$ cat config.mk
export PLATFORM = asap7
export DESIGN_NAME = seg_display_arbiter
export DESIGN_NICKNAME = d
export VERILOG_FILES = /design/src/rtl/seg_display_arbiter.sv
export SDC_FILE = /design/constraint.sdc
export NUM_CORES = 1
export LEC_CHECK = 0
export BUFFER_PORTS_ARGS = -buffer_cell BUFx2_ASAP7_75t_R
export CAP_MARGIN = 20
export CELL_PAD_IN_SITES_DETAIL_PLACEMENT = 1
export CELL_PAD_IN_SITES_GLOBAL_PLACEMENT = 2
export CORE_MARGIN = 1.2
export CORE_UTILIZATION = 38
export CORNER = BC
export CTS_CLUSTER_SIZE = 30
export DETAILED_ROUTE_END_ITERATION = 8
export PLACE_DENSITY_LB_ADDON = 0.15
export SYNTH_ARGS = -nofsm -noshare
export SYNTH_HDL_FRONTEND = slang
export SYNTH_SLANG_ARGS = --single-unit
$ cat constraint.sdc
# times in ps, capacitances in fF
create_clock -name clk -period 363 [get_ports clk]
set_input_delay 18.15 -clock clk [delete_from_list [all_inputs] [get_ports clk]]
set_output_delay 18.15 -clock clk [all_outputs]
set_load 0.5 [all_outputs]
$ cat src/rtl/seg_display_arbiter.sv
// Two-requester arbiter for a 4-digit multiplexed seven-segment display.
// Ownership changes only at frame boundaries; the arbiter runs the scan itself.
module seg_display_arbiter #(
    parameter int SCAN_DIV   = 100000,
    parameter int MIN_FRAMES = 8
) (
    input  logic        clk,
    input  logic        rst_n,
    input  logic [1:0]  req,
    input  logic [15:0] val0,
    input  logic [15:0] val1,
    input  logic [3:0]  dp0,
    input  logic [3:0]  dp1,
    input  logic [3:0]  blank0,
    input  logic [3:0]  blank1,
    output logic [1:0]  gnt,
    output logic        frame_done,
    output logic [3:0]  an,
    output logic [7:0]  seg
);

    localparam int DW = (SCAN_DIV > 1) ? $clog2(SCAN_DIV) : 1;
    localparam int HW = $clog2(MIN_FRAMES + 1);

    typedef enum logic {IDLE, OWN} state_t;

    state_t        state;
    logic          owner;
    logic          last_owner;
    logic [DW-1:0] div_cnt;
    logic [1:0]    d;
    logic [HW-1:0] held;
    logic [15:0]   s_val;
    logic [3:0]    s_dp;
    logic [3:0]    s_blank;

    logic          tick;
    logic          boundary;
    logic          other;
    logic          win;
    logic          sw;
    logic          load_sel;
    logic [HW-1:0] held_next;
    logic          lit;
    logic [3:0]    nib;
    logic [3:0]    an_next;
    logic [7:0]    seg_next;

    function automatic logic [6:0] hex7(input logic [3:0] n);
        case (n)
            4'h0:    hex7 = 7'b0000001;
            4'h1:    hex7 = 7'b1001111;
            4'h2:    hex7 = 7'b0010010;
            4'h3:    hex7 = 7'b0000110;
            4'h4:    hex7 = 7'b1001100;
            4'h5:    hex7 = 7'b0100100;
            4'h6:    hex7 = 7'b0100000;
            4'h7:    hex7 = 7'b0001101;
            4'h8:    hex7 = 7'b0000000;
            4'h9:    hex7 = 7'b0000100;
            4'hA:    hex7 = 7'b0001000;
            4'hB:    hex7 = 7'b1100000;
            4'hC:    hex7 = 7'b0110001;
            4'hD:    hex7 = 7'b1000010;
            4'hE:    hex7 = 7'b0110000;
            default: hex7 = 7'b0111000;
        endcase
    endfunction

    always_comb begin
        tick      = (div_cnt == DW'(SCAN_DIV - 1));
        boundary  = (state == OWN) && tick && (d == 2'd3);
        other     = ~owner;
        win       = (req == 2'b11) ? ~last_owner : req[1];
        held_next = (held == HW'(MIN_FRAMES)) ? held : held + 1'b1;
        // A waiting requester takes over when the owner leaves or its hold expires.
        sw        = req[other] &&
                    (!req[owner] || held_next == HW'(MIN_FRAMES));
        load_sel  = (state == IDLE) ? win : (sw ? other : owner);
        lit       = (state == OWN) && !s_blank[d];
        nib       = s_val[{d, 2'b00} +: 4];
        an_next   = lit ? ~(4'b0001 << d) : 4'b1111;
        seg_next  = lit ? {hex7(nib), ~s_dp[d]} : 8'hFF;
    end

    always_ff @(posedge clk or negedge rst_n) begin
        if (!rst_n) begin
            state      <= IDLE;
            owner      <= 1'b0;
            last_owner <= 1'b1;
            div_cnt    <= '0;
            d          <= 2'd0;
            held       <= '0;
            s_val      <= '0;
            s_dp       <= '0;
            s_blank    <= '0;
            gnt        <= 2'b00;
            frame_done <= 1'b0;
            an         <= 4'b1111;
            seg        <= 8'hFF;
        end else begin
            frame_done <= 1'b0;
            an         <= an_next;
            seg        <= seg_next;
            case (state)
                IDLE: begin
                    if (|req) begin
                        state   <= OWN;
                        owner   <= win;
                        gnt     <= win ? 2'b10 : 2'b01;
                        div_cnt <= '0;
                        d       <= 2'd0;
                        held    <= '0;
                        s_val   <= load_sel ? val1 : val0;
                        s_dp    <= load_sel ? dp1 : dp0;
                        s_blank <= load_sel ? blank1 : blank0;
                    end
                end
                default: begin
                    if (tick) begin
                        div_cnt <= '0;
                        d       <= d + 2'd1;
                    end else begin
                        div_cnt <= div_cnt + 1'b1;
                    end
                    if (boundary) begin
                        frame_done <= 1'b1;
                        if (sw) begin
                            owner      <= other;
                            last_owner <= owner;
                            gnt        <= other ? 2'b10 : 2'b01;
                            held       <= '0;
                        end else if (!req[owner]) begin
                            state      <= IDLE;
                            gnt        <= 2'b00;
                            last_owner <= owner;
                        end else begin
                            held <= held_next;
                        end
                        s_val   <= load_sel ? val1 : val0;
                        s_dp    <= load_sel ? dp1 : dp0;
                        s_blank <= load_sel ? blank1 : blank0;
                    end
                end
            endcase
        end
    end

endmodule

==> flow_summary.yaml, run 1 <==
run_status:
  status: "complete, no violations"
route:
  num_vias: 4607
  drc_errors: 0
  post_drt_via_cell_ratio: 6.525
  first_iter_violations: 89
  ant_nets: 0
  drt-pass1-iter-count: 4
  wl_per_cell_um: 1.911
  wl_mm: 1.349
synth:
  synthesis.area_um2: 57.88
  synth_common_cells: "65 x DFFASRHQNx1, 54 x INVx1, 39 x AO21x1"
  ys_async_sr_fraction_pct: 100.0
  ys_warn_count: 1
  syn_area_per_cell_um2: 0.1381
  synth_most_common_cell: "DFFASRHQNx1"
  synthTopCellsByArea: "DFFASRHQNx1 43%, AO21x1 5.9%, NAND2x1 5.6%"
  synth_ff_type: "DFFASRHQNx1"
  synth.distinct_cells: 33
  synth_seq_cells: 65
  yosys.area.top_type: "DFFASRHQNx1"
  netlist_instances: 419
  seq_area_frac_synth_pct: 42.57
  synth_top_area_share_pct: 42.57
layout:
  postLayoutCellArea_um2: 73.40
  drive_gt1_share_pct: 39.61
  seq_area_um2: 24.64
  n_antenna_cell: 0
  fin_nets: 664
  syn_to_final_growth_pct: 26.80
  multiInputGateArea_um2: 28.61
  nFillCells: 1061
critical_path:
  start_kind: "register"
  rr_worst_depth: 7
  crit_required_ps: 406
  arrival_ps: 382
  rr_endpoint: "s_dp[3]"
  critPathLaunch: "div_cnt[0]"
  path_class: "register to register"
  end_kind: "register"
  cp-endpoint: "s_dp[3]"
  r2r-start: "div_cnt[0]"
  crit_fanout: 36
  timing.reg2reg.setup_slack_ps: 23
sta:
  worstMarginPinSlew_ps: 173.8
  fin_crit_ps: 339.7
  grt_setup_unrepaired: "no"
  drv_slew: 0
  relSlewSlack_pct: 45.67
  min_period_over_period_pct: 93.57
  max_freq_mhz: 2944
  setup-violations-final: 0
  fin_setup_tns_ps: 0
  skew_ps: 3.005
  hold_violations: 0
place:
  dpl.hpwl_um: 933.3
  post_dp_cell_area_um2: 66.41
  place.port_buffers: 66
  globalplace.congestion: 0.5581
floorplanning:
  die_h_um: 14.74
  design.core.area_um2: 148.9
  ios: 67
  num_rows: 45
  initial_core_util_pct: 38.86
  die_w_um: 14.74
  die_area_um2: 217.3
power:
  ir_drop_mv: 1.625
  power.total_uw: 501.0
  powerDensity_mw_per_mm2: 6826
  p_leak_nw: 37.47
grt:
  grt_pass1_wl_mm: 2.181
  first_global_vias: 4445
  grt_usage_pct: 7.950
  grt_max_degree: 45
  grt_overflow: 0
cts:
  worstSkewPairLatency_ps: 47
  path_clk_slew_ps: 16
  cts_tree: "built"
  cts-root-buf: "BUFx4"
  post_cts_resized: 0
  cts_setup_buffers: 0
  cts_sinks: 65
  cts_buffers: 9
  clock_path_buffers: 2
  h-tree-depth: 3
run:
  drv_cap: 0
min_path:
  hold_path.class: "primary input to async pin"
worst min path at each step:
| stage | cells past startpoint | slack, ps | startpoint | endpoint |
|---|---|---|---|---|
| after floorplan | 0 | -8 | rst_n | an[0] |
| after detailed placement | 3 | 36 | val0[3] | s_val[3] |
| final | 1 | 1 | rst_n | held[0] |
| after CTS | 3 | 0.2 | val0[6] | s_val[6] |
| after global routing | 3 | 0.1 | val1[4] | s_val[4] |
| after global placement | 3 | 36 | val1[3] | s_val[3] |
cell type report:
| cell class | count | share of cell area (%) |
|---|---|---|
| Multi-Input combinational cell | 272 | 38.98 |
| Sequential cell | 65 | 33.57 |
| Timing Repair Buffer | 145 | 14.52 |
| Tie cell | 65 | 3.874 |
| Tap cell | 90 | 3.576 |
| Inverter | 54 | 3.218 |
| Clock buffer | 13 | 2.066 |
| Clock inverter | 2 | 0.1986 |
power by group:
group	leakage [nW]	switching (mW)	total [mW]	internal (mW)
Combinational	28.6	0.0436	0.0885	0.0448
Sequential	7.57	0.00536	0.213	0.208
Clock	1.28	0.0969	0.199	0.102
cell usage in the layout, fill, tap and decap left out, types with 9 or more instances in the layout:
cell type,instances
BUFx4,9
BUFx2,140
NAND2x1,37
AOI22x1,12
OA211x2,22
AND2x2,23
AND3x1,9
OA22x2,12
OR3x1,20
TIEHIx1,65
NOR2x1,13
AOI21x1,16
OR2x2,14
OAI21x1,11
INVx1,54
AO21x1,39
DFFASRHQNx1,65
through the flow:
stage               hold slack (ps)  utilization [%]  setup slack (ps)  cells
floorplan                    -7.642                -             87.23    483
detailed placement            36.40            44.59             49.97    618
global placement              36.06            44.59             54.99    618
finish                        1.132            49.28             23.34    706
CTS                          0.1652            49.18             33.51    704
global route                 0.1010            49.28             17.92    706
flip-flops by register name, indices dropped and copies added (netlist names), 2 cells and up:
name,cells
div_cnt,17
s_val,16
seg,8
an,4
held,4
s_blank,4
s_dp,4
d,2
gnt,2
worst max-delay path, cell delays in order (launching register included):
cell and delay [ps]:
DFFASRHQNx1 57, OR5x1 47, OR5x1 45, OR5x1 60
AND2x4 44, AO21x1 27, OA22x2 19, BUFx2 14
per-layer routing:
layer / wire length (um) / share of wire (%) / GRT usage (%)
M2: 563 / 42 / 18.61
M3: 640 / 47 / 15.33
M4: 99 / 7.3 / 2.104
M5: 46 / 3.4 / 2.872
M6: 0 / 0 / 0
M7: 0 / 0 / 0
what timing repair did:
item | CTS | global route
setup endpoints to repair | 0 | 0
endpoints found under the hold margin | 24 | 1
hold buffers | 71 | 2
cell families after synthesis:
group,count (synthesis),share of synthesized area (%)
AOI/OAI and AO/OA,135,27.36
and+or+nand+nor,134,21.23
buffers and inverters,81,7.935
DFF,65,42.57
xor gates and xnor gates,3,0.8312
other,1,0.07557
(Power assumes the default switching activity.)
==> inputs of run 2 (changes only) <==
--- a/config.mk
+++ b/config.mk
@@ -14,7 +14,9 @@
 export CORNER = BC
 export CTS_CLUSTER_SIZE = 30
 export DETAILED_ROUTE_END_ITERATION = 8
+export GPL_TIMING_DRIVEN = 0
 export PLACE_DENSITY_LB_ADDON = 0.15
+export SLEW_MARGIN = 10
 export SYNTH_ARGS = -nofsm -noshare
 export SYNTH_HDL_FRONTEND = slang
 export SYNTH_SLANG_ARGS = --single-unit
==> run 2 against run 1 <==
  * Hold slack gained 1.7 ps
  * Sequential share of layout area shrank 0.98 points
  * Register-to-register slack gained 22 ps
  * Non-clock buffer count grew 24
  * Design area grew 3.0%
  * First-iteration DRC count grew 60%
  * Combinational power grew 6.3%
  * Critical path type unchanged
  * Critical endpoint is now s_dp[0]
  * Largest power group unchanged
  * Highest routed layer unchanged
==> flow_summary.yaml, run 2 (same netlist as run 1, synthesis figures left out) <==
critical_path:
  worst-path-buf-inv: 4
  r2r-start: "div_cnt[0]"
  timing.reg2reg.setup_slack_ps: 46
  path_class: "register to register"
  arrival_ps: 350
  cpLargestDelayFamily: "simple AND/OR/NAND/NOR gates"
  start_kind: "register"
  end_kind: "register"
  slowest_delay_ps: 57
  cp_slowest_cell: "DFFASRHQNx1"
  rr_endpoint: "s_dp[0]"
  crit_required_ps: 396
  rr_worst_depth: 9
  path_cells: "OR5x1 -> OR5x1 -> OR5x1 -> BUFx6f -> AND2x4 -> BUFx6f -> BUFx6f -> AOI22x1 -> BUFx2"
  crit_fanout: 10
power:
  p_leak_nw: 40.14
  powerDensity_mw_per_mm2: 6568
  ir_drop_mv: 1.593
  power.total_uw: 496.6
sta:
  grt_setup_unrepaired: "no"
  hold_violations: 0
  setup-violations-final: 0
  fin_setup_tns_ps: 0
  worstMarginPinSlew_ps: 65.90
  skew_ps: 2.636
  relSlewSlack_pct: 79.41
  max_freq_mhz: 3152
  drv_slew: 0
  fin_crit_ps: 317.3
  min_period_over_period_pct: 87.41
run_status:
  status: "complete, no violations"
cts:
  cts_buffers: 9
  path_clk_slew_ps: 15
  cts-root-buf: "BUFx4"
  cts_sinks: 65
  post_cts_resized: 0
  worstSkewPairLatency_ps: 46
  cts_tree: "built"
  clock_path_buffers: 2
  h-tree-depth: 3
min_path:
  hold_path.class: "primary input to register"
  min_from: "req[0]"
  worst_hold_path.endpoint: "state"
  hold-path-cell-count: 3
grt:
  grt_util_m3_pct: 17.03
  grt_pass1_wl_mm: 2.261
  m4_usage_pct: 2.178
  grt_overflow: 0
  grt_max_degree: 66
  grt_use_m2_pct: 18.43
  grt_usage_pct: 8.298
  grt-busiest-layer: "M2"
  first_global_vias: 4556
floorplanning:
  design.core.area_um2: 148.9
  num_rows: 45
  die_w_um: 14.74
  die_area_um2: 217.3
  ios: 67
  die_h_um: 14.74
  initial_core_util_pct: 38.86
run:
  drv_cap: 0
place:
  place_inst: 638
  globalplace.congestion: 0.5490
  place.port_buffers: 65
  post_dp_cell_area_um2: 68.04
  dpl.hpwl_um: 990.7
layout:
  largest_reg_flops: 17
  nFillCells: 1077
  final_cell_mix: "164 x BUFx2, 65 x DFFASRHQNx1, 65 x TIEHIx1"
  layout_commonest_cell: "BUFx2"
  postLayoutCellArea_um2: 75.61
  regMostFlops: "div_cnt"
  fin_nets: 688
  largestRegisters: "div_cnt: 17 flops, s_val: 16 flops, seg: 8 flops"
  n_antenna_cell: 0
  drive_gt1_share_pct: 41.60
  multiInputGateArea_um2: 28.61
  syn_to_final_growth_pct: 30.63
  seq_area_um2: 24.64
  stdcell_count: 727
route:
  num_vias: 4632
  drc_errors: 0
  drt-pass1-iter-count: 2
  post_drt_via_cell_ratio: 6.371
  wl_per_cell_um: 1.963
  first_iter_violations: 142
  wl_mm: 1.427
  ant_nets: 0
## run 2: worst register-to-register path, stage by stage, from the launching register on
cell and delay, ps:
DFFASRHQNx1 57, OR5x1 49, OR5x1 48, OR5x1 38
BUFx6f 18, AND2x4 21, BUFx6f 21, BUFx6f 22
AOI22x1 15, BUFx2 15
## run 2: through the flow
stage,hold WS [ps],setup slack (ps),util (%)
after global routing,0.5383,38.91,50.77
after global placement,36.03,66.76,45.69
after CTS,0.2945,49.46,49.85
after detailed placement,36.43,66.15,45.69
final,2.874,45.70,50.77
after floorplan,-7.642,87.23,-
## run 2: final cells by class
class	count	share of cell area, %
multi-input cells	272	37.83
inverters	54	3.124
plain buffers	27	2.950
repair buffers	142	14.35
well taps	90	3.471
tie cells	65	3.760
clock buffers	12	1.928
flip-flops and latches	65	32.59
## run 2: worst max path at each step
stage,startpoint,end,cells after the start
floorplan,div_cnt[0],s_blank[0],8
global placement,div_cnt[0],s_dp[0],8
detailed placement,div_cnt[0],s_val[2],8
CTS,div_cnt[0],s_val[2],9
global route,div_cnt[0],s_dp[0],9
finish,div_cnt[0],s_dp[0],9
## run 2: power breakdown
| group | switching [mW] | internal (mW) | total, mW |
|---|---|---|---|
| Clock | 0.0904 | 0.0995 | 0.190 |
| Combinational | 0.0455 | 0.0485 | 0.0941 |
| Sequential | 0.00455 | 0.208 | 0.213 |
| Total | 0.140 | 0.356 | 0.497 |
## run 2: metal layers
layer | vias up | routed length, um
M5 | 0 | 47
M6 | 0 | 0
M4 | 41 | 88
M3 | 184 | 708
M7 | - | 0
M1 | 1817 | -
M2 | 2590 | 583
## run 2: timing repair
item,in CTS,in global routing
setup buffers,0,0
endpoints found under the hold margin,22,19
hold buffers,65,10
